File: config.mk
export PLATFORM = asap7
export DESIGN_NAME = attn_read_sched
export DESIGN_NICKNAME = d
export VERILOG_FILES = /design/src/rtl/attn_read_sched.sv
export SDC_FILE = /design/constraint.sdc
export NUM_CORES = 1
export LEC_CHECK = 0
export BUFFER_PORTS_ARGS = -buffer_cell BUFx2_ASAP7_75t_R
export CORE_MARGIN = 1.5
export CORE_UTILIZATION = 28
export CORNER = WC
export CTS_CLUSTER_DIAMETER = 25
export DETAILED_ROUTE_END_ITERATION = 10
export GPL_TIMING_DRIVEN = 0
export PLACE_DENSITY_LB_ADDON = 0.25
export SYNTH_ARGS = -nofsm -noshare
export SYNTH_HDL_FRONTEND = slang
export SYNTH_SLANG_ARGS = --single-unit
File: constraint.sdc
# times in ps, capacitances in fF
create_clock -name clk -period 370 [get_ports clk]
set_input_delay 74 -clock clk [delete_from_list [all_inputs] [get_ports clk]]
set_output_delay 74 -clock clk [all_outputs]
set_load 1 [all_outputs]
File: src/rtl/attn_read_sched.sv
// ---------------------------------------------------------------------------
// attn_read_sched
//
// Round-robin scheduler that time-shares a single attn_reader datapath
// between NUM_REQ requesters (one per attention query/head stream).
//
// A requester is granted, its index is driven on sel so the surrounding
// operand muxes route its score/v_mat to the reader, the reader is kicked
// with a one-cycle start pulse, and the scheduler then waits for the
// reader's out_valid under a watchdog. The result is returned as a tagged
// response with a ready/valid handshake. The reader's out_vec stays stable
// through RESP because no new start is issued, so the consumer captures
// data on the response handshake.
//
// Parameters:
//   NUM_REQ   number of requesters (>= 2)
//   TIMEOUT   maximum cycles spent waiting for the reader (>= 2)
//   ID_W      width of the requester index
//
// Ports:
//   clk        clock
//   rst        asynchronous, active-high reset
//   req        level request per requester, held until its ack
//   ack        one-hot, one-cycle pulse when a request is accepted
//   sel        index of the current owner (reader operand mux select)
//   rd_start   one-cycle start pulse to the reader
//   rd_valid   reader out_valid
//   rsp_valid  response available
//   rsp_id     owner of the response (same value as sel)
//   rsp_err    1 = watchdog expired, reader output is not valid
//   rsp_ready  consumer accepts the response
//   busy       high whenever the scheduler is not idle
// ---------------------------------------------------------------------------
module attn_read_sched #(
  parameter int NUM_REQ = 4,
  parameter int TIMEOUT = 16,
  parameter int ID_W    = $clog2(NUM_REQ)
) (
  input  logic               clk,
  input  logic               rst,
  input  logic [NUM_REQ-1:0] req,
  output logic [NUM_REQ-1:0] ack,
  output logic [ID_W-1:0]    sel,
  output logic               rd_start,
  input  logic               rd_valid,
  output logic               rsp_valid,
  output logic [ID_W-1:0]    rsp_id,
  output logic               rsp_err,
  input  logic               rsp_ready,
  output logic               busy
);

  // The timer only has to reach TIMEOUT-1 before the FSM leaves WAIT,
  // so it can never wrap.
  localparam int TMR_W = $clog2(TIMEOUT + 1);
  localparam logic [TMR_W-1:0] TMR_LAST = TMR_W'(TIMEOUT - 1);
  localparam logic [ID_W-1:0]  LAST_ID  = ID_W'(NUM_REQ - 1);

  typedef enum logic [1:0] {
    IDLE   = 2'd0,
    LAUNCH = 2'd1,
    WAIT   = 2'd2,
    RESP   = 2'd3
  } state_t;

  state_t            state;
  state_t            state_nxt;
  logic [ID_W-1:0]   ptr;
  logic [ID_W-1:0]   ptr_nxt;
  logic [ID_W-1:0]   owner;
  logic [ID_W-1:0]   owner_nxt;
  logic [TMR_W-1:0]  timer;
  logic [TMR_W-1:0]  timer_nxt;
  logic              err;
  logic              err_nxt;

  logic [ID_W-1:0]   pick;
  logic [ID_W-1:0]   cand;
  logic              pick_found;
  int unsigned       cand_raw;

  // Round-robin arbiter: first set request bit at or above ptr, wrapping
  // back to 0. The wrap is done with a compare-and-subtract rather than a
  // modulo so it stays cheap for NUM_REQ values that are not powers of two.
  // The result only matters when at least one request is set.
  always_comb begin
    pick       = ptr;
    pick_found = 1'b0;
    cand       = '0;
    cand_raw   = 0;
    for (int i = 0; i < NUM_REQ; i++) begin
      cand_raw = int'(unsigned'(ptr)) + i;
      if (cand_raw >= NUM_REQ) begin
        cand_raw = cand_raw - NUM_REQ;
      end
      cand = ID_W'(cand_raw);
      if (!pick_found && req[cand]) begin
        pick       = cand;
        pick_found = 1'b1;
      end
    end
  end

  // State register together with the owner, round-robin pointer, watchdog
  // timer and error flag. Reset aborts any transaction in flight without
  // producing a response.
  always_ff @(posedge clk or posedge rst) begin
    if (rst) begin
      state <= IDLE;
      ptr   <= '0;
      owner <= '0;
      timer <= '0;
      err   <= 1'b0;
    end else begin
      state <= state_nxt;
      ptr   <= ptr_nxt;
      owner <= owner_nxt;
      timer <= timer_nxt;
      err   <= err_nxt;
    end
  end

  // Next-state logic and Moore output decode. Requests are only looked at
  // in IDLE, so a request that drops before its ack is simply never seen.
  // rd_valid is only honoured in WAIT; a late pulse after a timeout lands
  // in RESP or IDLE and is ignored. When rd_valid and the final watchdog
  // cycle coincide, the valid result takes priority.
  always_comb begin
    state_nxt = state;
    ptr_nxt   = ptr;
    owner_nxt = owner;
    timer_nxt = timer;
    err_nxt   = err;

    ack       = '0;
    rd_start  = 1'b0;
    rsp_valid = 1'b0;
    rsp_err   = 1'b0;
    sel       = owner;
    rsp_id    = owner;
    busy      = (state != IDLE);

    case (state)
      IDLE: begin
        if (|req) begin
          owner_nxt = pick;
          state_nxt = LAUNCH;
        end
      end

      LAUNCH: begin
        ack[owner] = 1'b1;
        rd_start   = 1'b1;
        timer_nxt  = '0;
        state_nxt  = WAIT;
      end

      WAIT: begin
        timer_nxt = timer + 1'b1;
        if (rd_valid) begin
          err_nxt   = 1'b0;
          state_nxt = RESP;
        end else if (timer == TMR_LAST) begin
          err_nxt   = 1'b1;
          state_nxt = RESP;
        end
      end

      RESP: begin
        rsp_valid = 1'b1;
        rsp_err   = err;
        if (rsp_ready) begin
          ptr_nxt   = (owner == LAST_ID) ? '0 : owner + 1'b1;
          state_nxt = IDLE;
        end
      end

      default: begin
        state_nxt = IDLE;
      end
    endcase
  end

endmodule

==> run summary, run 1 <==
======================================================================================================
Combined area of all synthesized cells                                                      12.15 um^2
Kind of critical path                                                                     register to output port
Yosys warns                                                                                          1
Register-to-register path setup slack                                                            15 ps
Maximum clock path buffer count                                                                      2
Final layout net count                                                                             154
R2R Path Start                                                                                state[1]
Share of layout cells above drive strength 1                                                    45.83%
Number of fill cells in the layout                                                                 221
Final setup fails                                                                                    5
Share of the yosys chip area belonging to registers                                             37.45%
IO Count                                                                                            20
Startpoint of the most critical setup path                                                    state[0]
Half-perimeter wire length after detailed placement                                           203.3 um
Die footprint                                                                               91.89 um^2
TritonCTS Buffers                                                                                    3
RD Place Congestion                                                                             0.4743
H-Tree Depth                                                                                         1
CTS Hold Buffers Added                                                                               0
Min-delay worst type                                                                      input port to asynchronous set/reset pin
Destination of the worst register-to-register timing path                                     timer[2]
Internal Power                                                                               0.1359 mW
Number of clock sinks seen by CTS                                                                   12
CP required                                                                                     296 ps
Height of the chip                                                                            9.586 um
Worst-case setup slack after placement                                                        27.73 ps
Clock transition at the register clock pins on the worst setup and hold paths after CTS          36 ps
Critical path data arrival time                                                                 312 ps
Total Neg Setup Slack                                                                        -51.85 ps
Unrepaired setup endpoints after global routing                                                   true
Share of the core filled with cells                                                             42.94%
Tot Pwr                                                                                      0.2229 mW
Buffers added on ports                                                                              19
Worst Reg2Reg Path Length in Cells                                                                   6
Starting Density                                                                                29.93%
Congestion Overflow GR                                                                               0
Layout-stage area growth over the synthesis result                                              43.46%
Gate power share                                                                                 65.9%
Share of the clock period used by the worst path                                                104.4%
CTS tree                                                                                          done
Vias after detailed routing                                                                       1016
CORE AREA                                                                                   40.58 um^2
Kind of end point of the critical path                                                     output port
Proportion of total power due to net switching                                                  38.95%
Register bit total from synthesis                                                                   12
Max frequency                                                                                2.588 GHz
Final antenna-violating net count                                                                    0
Worst slew margin relative to its limit                                                         47.75%
Die Wd                                                                                        9.586 um
Insertion delay of the later-clocked pin in the worst-skew pair                                  60 ps
Failing checks                                                                            negative setup slack
Final std cell area, no fill                                                                17.42 um^2
All-layer global routing usage                                                                  4.166%
Number of library cell types mapped by synthesis                                                    32
PD cells                                                                                  12800 nW/um^2
Post-detailed-route DRC marker count                                                                 0
Crit start category                                                                           register
Outcome                                                                                   finished, violations left
Final critical-path required period                                                           386.4 ps
First DRT Iteration DRCs                                                                             3
Number of standard cells after synthesis                                                            92
Leak pwr                                                                                      188.5 nW
Average vias per placed instance                                                                 5.347
Largest vdd supply drop                                                                     0.003478 V
Final antenna diode count                                                                            0
Synthesized area per cell                                                                  0.1320 um^2
Length of the first detailed-routing pass in iterations                                              2
CTS root buf                                                                              BUFx2_ASAP7_75t_R
Portion of total power attributed to sequential cells                                            26.8%
Total routed wirelength                                                                         290 um
Routed wire length per instance                                                               1.526 um
Number of violations of the max-capacitance limit                                                    0
Largest net degree at the start of global routing                                                   13
Placed Instance Area                                                                        15.35 um^2
Proportion of power drawn by the clock network                                                    7.3%
Worst-case clock skew                                                                         4.803 ps
Worst Tran Pin Value                                                                          167.2 ps
Switching Power                                                                             0.08683 mW
Minimum setup slack in the final design                                                      -16.36 ps
Final hold vios                                                                                      0
Cell Rows                                                                                           23
Number of global-route vias before repair                                                          993
First-pass GRT wire length                                                                      471 um
Max-slew violation total from the final report                                                       0
CP max FO                                                                                            4
======================================================================================================
[placed cells by master, fill, tap and decap left out, types with 2 or more instances in the layout]
| cell type | synthesis | final |
|---|---|---|
| BUFx2_ASAP7_75t_R | 4 | 36 |
| INVx1_ASAP7_75t_R | 14 | 13 |
| DFFASRHQNx1_ASAP7_75t_R | 12 | 12 |
| TIEHIx1_ASAP7_75t_R | 1 | 12 |
| BUFx3_ASAP7_75t_R | 1 | 8 |
| OR3x1_ASAP7_75t_R | 7 | 7 |
| AND3x1_ASAP7_75t_R | 7 | 7 |
| AO21x1_ASAP7_75t_R | 6 | 6 |
| BUFx6f_ASAP7_75t_R | 2 | 4 |
| NAND2x1_ASAP7_75t_R | 5 | 4 |
| OA21x2_ASAP7_75t_R | 3 | 3 |
| AO32x1_ASAP7_75t_R | 3 | 3 |
| OAI21x1_ASAP7_75t_R | 3 | 3 |
| NOR2x2_ASAP7_75t_R | 2 | 2 |
| OR4x1_ASAP7_75t_R | 2 | 2 |
| AO22x1_ASAP7_75t_R | 2 | 2 |
| AOI21x1_ASAP7_75t_R | 2 | 2 |
[power groups by stage]
stage,Sequential (mW),Clock [mW],Combinational [mW]
floorplan,0.0594,0,0.0900
global placement,0.0616,0,0.109
detailed placement,0.0622,0,0.110
CTS,0.0600,0.0166,0.134
global route,0.0609,0.0176,0.154
finish,0.0598,0.0163,0.147
[worst max-delay path by stage]
| stage | to | slack [ps] | depth (start not counted) |
|---|---|---|---|
| 3_5_place_dp | ack[3] | 28 | 5 |
| 4_1_cts | ack[3] | -20 | 5 |
| 2_1_floorplan | timer[3] | 51 | 5 |
| 3_3_place_gp | ack[3] | 27 | 5 |
| 5_1_grt | ack[3] | -28 | 5 |
| 6_report | ack[3] | -16 | 5 |
[flip-flops by register name, indices dropped and copies added, names as in the netlist]
name    count
timer       5
ptr         2
rsp_id      2
state       2
err         1
[stage by stage]
| stage | hold slack, ps | cells |
|---|---|---|
| 6_report | 48.86 | 190 |
| 3_5_place_dp | 85.23 | 168 |
| 3_3_place_gp | 83.31 | 168 |
| 4_1_cts | 50.40 | 183 |
| 2_1_floorplan | 80.09 | 103 |
| 5_1_grt | 49.46 | 190 |
[routing by layer]
metal	wire length, um	vias to the layer above	part of all wire [%]	global-route usage, %
M1	-	406	-	-
M2	103	556	36	7.860
M3	164	43	57	9.444
M4	19	11	6.6	2.130
M5	3	0	1.0	0.6103
M6	0	0	0	0
M7	0	-	0	0
[timing repair]
item / in CTS / in global routing
setup endpoints to repair: 6 / 8
gates resized for setup: 12 / 5
setup buffers: 12 / 7
pin swaps: 4 / 0
[logic make-up after synthesis]
group / count (synthesis) / synth area share, %
other: 1 / 0.3601
and+or+nand+nor: 32 / 26.65
DFF: 12 / 37.45
xor gates and xnor gates: 2 / 2.641
AOI/OAI and AO/OA: 22 / 20.05
buffers and inverters: 23 / 12.85
[Yosys cell counts]
| library cell | instances | area share, % |
|---|---|---|
| AO22x1_ASAP7_75t_R | 2 | 2.2 |
| BUFx6f_ASAP7_75t_R | 2 | 2.4 |
| INVx5_ASAP7_75t_R | 1 | 0.84 |
| AND3x4_ASAP7_75t_R | 1 | 1.7 |
| XOR2x2_ASAP7_75t_R | 1 | 1.3 |
| DFFASRHQNx1_ASAP7_75t_R | 12 | 37 |
| NAND2x1_ASAP7_75t_R | 5 | 3.6 |
| AND2x2_ASAP7_75t_R | 2 | 1.4 |
| AOI21x1_ASAP7_75t_R | 2 | 1.9 |
| OA22x2_ASAP7_75t_R | 1 | 1.2 |
| OR4x1_ASAP7_75t_R | 2 | 1.7 |
| AO21x1_ASAP7_75t_R | 6 | 4.3 |
| NOR2x1_ASAP7_75t_R | 1 | 0.72 |
| OA21x2_ASAP7_75t_R | 3 | 2.5 |
| BUFx3_ASAP7_75t_R | 1 | 0.72 |
| NOR2x2_ASAP7_75t_R | 2 | 2.4 |
| OAI21x1_ASAP7_75t_R | 3 | 2.9 |
| AO32x1_ASAP7_75t_R | 3 | 2.9 |
| OA211x2_ASAP7_75t_R | 1 | 0.96 |
| AND3x1_ASAP7_75t_R | 7 | 5.0 |
| BUFx8_ASAP7_75t_R | 1 | 1.4 |
| AND5x1_ASAP7_75t_R | 1 | 0.96 |
| OR3x1_ASAP7_75t_R | 7 | 5.0 |
| OAI22x1_ASAP7_75t_R | 1 | 1.2 |
| AND4x1_ASAP7_75t_R | 1 | 0.84 |
| XNOR2x2_ASAP7_75t_R | 1 | 1.3 |
| INVx1_ASAP7_75t_R | 14 | 5.0 |
| TIEHIx1_ASAP7_75t_R | 1 | 0.36 |
| NOR3x1_ASAP7_75t_R | 1 | 1.3 |
| AND4x2_ASAP7_75t_R | 1 | 0.96 |
| BUFx2_ASAP7_75t_R | 4 | 2.4 |
| OR4x2_ASAP7_75t_R | 1 | 0.96 |
[critical path: stages, from the launching register on]
cell and delay, ps:
DFFASRHQNx1_ASAP7_75t_R 96, BUFx6f_ASAP7_75t_R 39, BUFx12f_ASAP7_75t_R 27, OR4x1_ASAP7_75t_R 50, INVx1_ASAP7_75t_R 15, BUFx3_ASAP7_75t_R 25
[final cells by class]
class	count	area [um^2]	area share (%)
repair buffers	38	3.018	17.32
well taps	46	1.341	7.699
multi-input cells	56	6.109	35.06
inverters	15	0.7290	4.184
plain buffers	8	0.9331	5.356
flip-flops and latches	12	4.549	26.11
tie cells	12	0.5249	3.013
clock buffers	3	0.2187	1.255
Note: power is estimated with default switching activity, not from simulation.
==> inputs of run 2 (changes only) <==
CORE_ASPECT_RATIO = 1.75   (was not set)
==> run summary, run 2 (same netlist as run 1, synthesis figures left out) <==
======================================================================================================
First DRT Iteration DRCs                                                                            17   +14
RD Place Congestion                                                                             0.5392   +14%
First-pass GRT wire length                                                                      433 um   -8.1%
DR WL M4                                                                                         25 um   +32%
Final layout net count                                                                             150   -2.6%
Congestion Overflow GR                                                                               0   unchanged
Die footprint                                                                               93.44 um^2   +1.7%
Routed wire length per instance                                                               1.369 um   -10%
Routed M2 length                                                                                 76 um   -26%
Worst-case setup slack after placement                                                        27.38 ps   -0.3557 ps
Share of layout cells above drive strength 1                                                    44.68%   -1.2 points
Max FFs per register                                                                                 5   unchanged
Number of violations of the max-capacitance limit                                                    0   unchanged
Final antenna diode count                                                                            0   unchanged
Final antenna-violating net count                                                                    0   unchanged
IO Count                                                                                            20   unchanged
Tot Pwr                                                                                      0.2280 mW   +2.3%
Leak pwr                                                                                      192.3 nW   +2.0%
Outcome                                                                                   finished, violations left
Final critical-path required period                                                           389.3 ps   +2.902 ps
Register containing the most flip-flops in the final layout                                      timer
Final hold vios                                                                                      0   unchanged
CORE AREA                                                                                   41.13 um^2   +1.4%
All-layer global routing usage                                                                  3.778%   -0.39 points
Failing checks                                                                            negative setup slack
Number of global-route vias before repair                                                          952   -4.1%
Average vias per placed instance                                                                 5.030   -5.9%
CTS tree                                                                                          done
Minimum setup slack in the final design                                                      -19.26 ps   -2.902 ps
Insertion delay of the later-clocked pin in the worst-skew pair                                  61 ps   about the same
Max frequency                                                                                2.569 GHz   -0.75%
CTS Hold Buffers Added                                                                               0   unchanged
Crit start category                                                                           register
Worst slew margin relative to its limit                                                         48.08%   +0.33 points
Total routed wirelength                                                                         278 um   -4.1%
Layout-stage area growth over the synthesis result                                              47.42%
Share of the clock period used by the worst path                                                105.2%   +0.78 points
Most used cells in the layout excluding fill and tap cells                                31 x BUFx2_ASAP7_75t_R, 13 x INVx1_ASAP7_75t_R, 12 x DFFASRHQNx1_ASAP7_75t_R, 12 x TIEHIx1_ASAP7_75t_R, 9 x BUFx3_ASAP7_75t_R
Maximum clock path buffer count                                                                      2   unchanged
Kind of critical path                                                                     register to output port
Worst Tran Pin Value                                                                          166.1 ps   -1.051 ps
Total Neg Setup Slack                                                                        -71.21 ps   -19.36 ps
Final setup fails                                                                                    6   +1
Routed length on M3                                                                             169 um   +3.0%
Cell Rows                                                                                           31   +35%
Largest vdd supply drop                                                                     0.003629 V   +4.3%
Max-slew violation total from the final report                                                       0   unchanged
CP max FO                                                                                            5   +1
Die Wd                                                                                        7.978 um   -17%
Worst hold slack                                                                              48.72 ps   -0.1438 ps
Length of the first detailed-routing pass in iterations                                              2   unchanged
CP required                                                                                     296 ps   about the same
CTS root buf                                                                              BUFx2_ASAP7_75t_R
Worst-case clock skew                                                                         4.816 ps   +0.01261 ps
Min-delay worst type                                                                      input port to asynchronous set/reset pin
Unrepaired setup endpoints after global routing                                                   true
Post-detailed-route DRC marker count                                                                 0   unchanged
Kind of end point of the critical path                                                     output port
Most common cell after layout, fill and taps aside                                        BUFx2_ASAP7_75t_R
Share of the core filled with cells                                                             43.53%   +0.59 points
Clock transition at the register clock pins on the worst setup and hold paths after CTS          36 ps   about the same
PD cells                                                                                  12740 nW/um^2   -0.46%
Largest net degree at the start of global routing                                                   13   unchanged
Number of fill cells in the layout                                                                 236   +6.8%
Height of the chip                                                                            11.71 um   +22%
Number of clock sinks seen by CTS                                                                   12   unchanged
Starting Density                                                                                29.53%   -0.40 points
Critical path data arrival time                                                                 315 ps   +3 ps
TritonCTS Buffers                                                                                    3   unchanged
Half-perimeter wire length after detailed placement                                           219.9 um   +8.2%
Vias after detailed routing                                                                       1021   +0.49%
H-Tree Depth                                                                                         1   unchanged
Buffers added on ports                                                                              19   unchanged
======================================================================================================
## run 2: cell types whose count changed in the layout (fill, tap and decap cells not counted), sizes merged
cell / before / now
BUF: 49 / 46
## run 2: metrics by stage
step | instance area (um^2) | instances
2_1_floorplan | 12.63 | 103
3_3_place_gp | 15.82 | 184
3_5_place_dp | 15.82 | 184
4_1_cts | 17.25 | 197
5_1_grt | 17.90 | 203
6_report | 17.90 | 203
## run 2: area by class of cell
cell class	count	area (um^2)	area share (%)
multi-input cells	56	6.109	34.12
flip-flops and latches	12	4.549	25.41
repair buffers	34	2.858	15.96
well taps	62	1.808	10.10
plain buffers	8	0.9331	5.212
inverters	15	0.7290	4.072
tie cells	12	0.5249	2.932
clock buffers	4	0.3937	2.199
## run 2: per-layer routing
metal	part of all wire, %	track usage (%)
M7	0	0
M6	0	0
M5	2.5	1.483
M4	9.0	1.801
M3	61	9.091
M2	27	5.608
## run 2: path summary, 6_finish.rpt
path / to / cells after the start / startpoint / slack [ps]
max reg2reg: ptr[0] / 7 / state[0] / 32
max in group asynchronous: state[0] / 2 / rst / 284
min reg2reg: err / 1 / err / 83
max: ack[3] / 5 / state[0] / -19
min in group clk: err / 3 / rd_valid / 58
min: timer[2] / 2 / rst / 49
## run 2: power by group
part           internal (mW)  switching, mW  total [mW]
Sequential            0.0449         0.0148      0.0597
Clock                 0.0135        0.00999      0.0235
Combinational         0.0832         0.0615       0.145
## run 2: critical path: stages, from the launching register on
cell,delay (ps)
DFFASRHQNx1_ASAP7_75t_R,96
BUFx6f_ASAP7_75t_R,40
BUFx12f_ASAP7_75t_R,28
OR4x1_ASAP7_75t_R,50
INVx1_ASAP7_75t_R,16
BUFx3_ASAP7_75t_R,26
## run 2: timing repair
item / CTS / global route
gates resized for setup: 13 / 6
setup buffers: 9 / 6
pin swaps: 4 / 0
setup endpoints to repair: 6 / 9
==> inputs of run 3 (changes only) <==
clock period = 395 ps   (was 370 ps; I/O delays follow)
==> run summary, run 3 (same netlist as run 1, synthesis figures left out) <==
======================================================================================================
Outcome                                                                                   finished, final reports clean
Final hold vios                                                                                      0   unchanged
Final critical-path required period                                                           393.8 ps
Min-delay worst type                                                                      input port to asynchronous set/reset pin
Register containing the most flip-flops in the final layout                                      timer
First DRT Iteration DRCs                                                                             8   -9
Largest net degree at the start of global routing                                                   13   unchanged
TritonCTS Buffers                                                                                    3   unchanged
Number of violations of the max-capacitance limit                                                    0   unchanged
Routed wire length per instance                                                               1.374 um   +0.36%
Total routed wirelength                                                                         268 um   -3.6%
Vias after detailed routing                                                                        970   -5.0%
Number of fill cells in the layout                                                                 233   -1.3%
Buffers added on ports                                                                              19   unchanged
Cell Rows                                                                                           31   unchanged
Post-detailed-route DRC marker count                                                                 0   unchanged
Number of instances in the placed design                                                           184   unchanged
CP required                                                                                     316 ps   +20 ps
Tot Pwr                                                                                      0.1973 mW   -13%
Post-route insts no fill                                                                           195   -3.9%
Portion of total power attributed to sequential cells                                            29.3%   +3.1 points
Proportion of power drawn by the clock network                                                   11.1%   +0.8 points
Kind of critical path                                                                     register to output port
Number of clock sinks seen by CTS                                                                   12   unchanged
CP max FO                                                                                            5   unchanged
Placed Instance Area                                                                        15.82 um^2   unchanged
Starting Density                                                                                29.53%   unchanged
PD cells                                                                                  11590 nW/um^2   -9.0%
Congestion Overflow GR                                                                               0   unchanged
Leak pwr                                                                                      173.2 nW   -9.9%
All-layer global routing usage                                                                  3.701%   -0.077 points
Final antenna diode count                                                                            0   unchanged
Layout-stage area growth over the synthesis result                                              40.22%
Average vias per placed instance                                                                 4.974   -1.1%
Die footprint                                                                               93.44 um^2   unchanged
Worst slew margin relative to its limit                                                         48.85%   +0.78 points
RD Place Congestion                                                                             0.5392   unchanged
Worst Tran Pin Value                                                                          163.7 ps   -2.482 ps
Max frequency                                                                                2.539 GHz
Switching Power                                                                             0.07677 mW   -11%
Length of the first detailed-routing pass in iterations                                              2   unchanged
Most used cells in the layout excluding fill and tap cells                                27 x BUFx2_ASAP7_75t_R, 13 x INVx1_ASAP7_75t_R, 12 x DFFASRHQNx1_ASAP7_75t_R, 12 x TIEHIx1_ASAP7_75t_R
Half-perimeter wire length after detailed placement                                           219.9 um   unchanged
Critical path data arrival time                                                                 315 ps   about the same
Proportion of total power due to net switching                                                  38.91%   +1.1 points
Crit start category                                                                           register
Unrepaired setup endpoints after global routing                                                   true
Total Neg Setup Slack                                                                             0 ps   +71.21 ps
H-Tree Depth                                                                                         1   unchanged
Share of layout cells above drive strength 1                                                    41.35%   -3.3 points
Internal Power                                                                               0.1204 mW   -15%
CTS root buf                                                                              BUFx2_ASAP7_75t_R
Most common cell after layout, fill and taps aside                                        BUFx2_ASAP7_75t_R
Largest vdd supply drop                                                                     0.002874 V   -21%
Maximum clock path buffer count                                                                      2   unchanged
IO Count                                                                                            20   unchanged
Max-slew violation total from the final report                                                       0   unchanged
First-pass GRT wire length                                                                      423 um   -2.3%
Clock transition at the register clock pins on the worst setup and hold paths after CTS          36 ps   about the same
Max FFs per register                                                                                 5   unchanged
Share of the clock period used by the worst path                                                99.70%
Die Wd                                                                                        7.978 um   unchanged
CTS tree                                                                                          done
Insertion delay of the later-clocked pin in the worst-skew pair                                  60 ps   about the same
CORE AREA                                                                                   41.13 um^2   unchanged
Final layout net count                                                                             142   -5.3%
Final std cell area, no fill                                                                17.03 um^2   -4.9%
Number of global-route vias before repair                                                          893   -6.2%
Gate power share                                                                                 59.6%   -3.9 points
Final antenna-violating net count                                                                    0   unchanged
Final setup fails                                                                                    0   -6
Kind of end point of the critical path                                                     output port
Height of the chip                                                                            11.71 um   unchanged
Worst-case clock skew                                                                         4.669 ps   -0.1469 ps
======================================================================================================
run 3: cell types whose count changed in the layout (fill, tap and decap cells not counted):
cell	change
BUFx6f_ASAP7_75t_R	-1
BUFx3_ASAP7_75t_R	-2
BUFx12f_ASAP7_75t_R	-1
BUFx2_ASAP7_75t_R	-4
run 3: final timing paths:
check	start	end	slack, ps	cells past startpoint
setup / recovery	state[0]	ack[3]	1	5
hold / removal	rst	timer[2]	53	2
setup reg to reg	state[0]	timer[3]	57	6
hold reg to reg	err	err	83	1
max in group asynchronous	rst	timer[0]	305	2
min in group clk	rd_valid	err	63	3
run 3: routing by layer:
metal | track usage (%) | share of wire, % | wire length (um)
M7 | 0 | 0 | 0
M6 | 0 | 0 | 0
M5 | 1.614 | 3.0 | 8
M4 | 1.801 | 7.8 | 21
M3 | 8.606 | 59 | 157
M2 | 5.691 | 30 | 80
run 3: power by group through the flow:
| stage | sequential, mW | combinational (mW) | clock, mW |
|---|---|---|---|
| global route | 0.0587 | 0.124 | 0.0232 |
| floorplan | 0.0556 | 0.0843 | 0 |
| CTS | 0.0576 | 0.110 | 0.0224 |
| global placement | 0.0581 | 0.103 | 0 |
| detailed placement | 0.0583 | 0.104 | 0 |
| finish | 0.0578 | 0.118 | 0.0220 |
run 3: area by class of cell:
type / instances / area (um^2) / area share, %
Buffer: 8 / 0.9331 / 5.479
Clock buffer: 4 / 0.3937 / 2.312
Inverter: 15 / 0.7290 / 4.281
Multi-Input combinational cell: 56 / 6.109 / 35.87
Sequential cell: 12 / 4.549 / 26.71
Tap cell: 62 / 1.808 / 10.62
Tie cell: 12 / 0.5249 / 3.082
Timing Repair Buffer: 26 / 1.983 / 11.64
run 3: critical path: stages, from the launching register on:
cell	delay (ps)
DFFASRHQNx1_ASAP7_75t_R	96
BUFx6f_ASAP7_75t_R	40
BUFx12f_ASAP7_75t_R	27
OR4x1_ASAP7_75t_R	50
INVx1_ASAP7_75t_R	16
BUFx3_ASAP7_75t_R	26
run 3: through the flow:
step,hold slack (ps),utilization [%],setup slack (ps)
floorplan,80.09,-,76.10
global placement,85.35,38.46,46.05
detailed placement,84.94,38.46,47.38
CTS,52.49,39.99,-5.889
global route,53.83,41.40,-7.285
finish,53.37,41.40,1.172
run 3: repair_timing:
| item | CTS | global route |
|---|---|---|
| hold buffers | 0 | 0 |
| endpoints found under the setup margin | 5 | 6 |
| endpoints found under the hold margin | 0 | 0 |
| setup buffers | 1 | 6 |
| gates resized for setup | 4 | 7 |
| gates cloned | 0 | 0 |
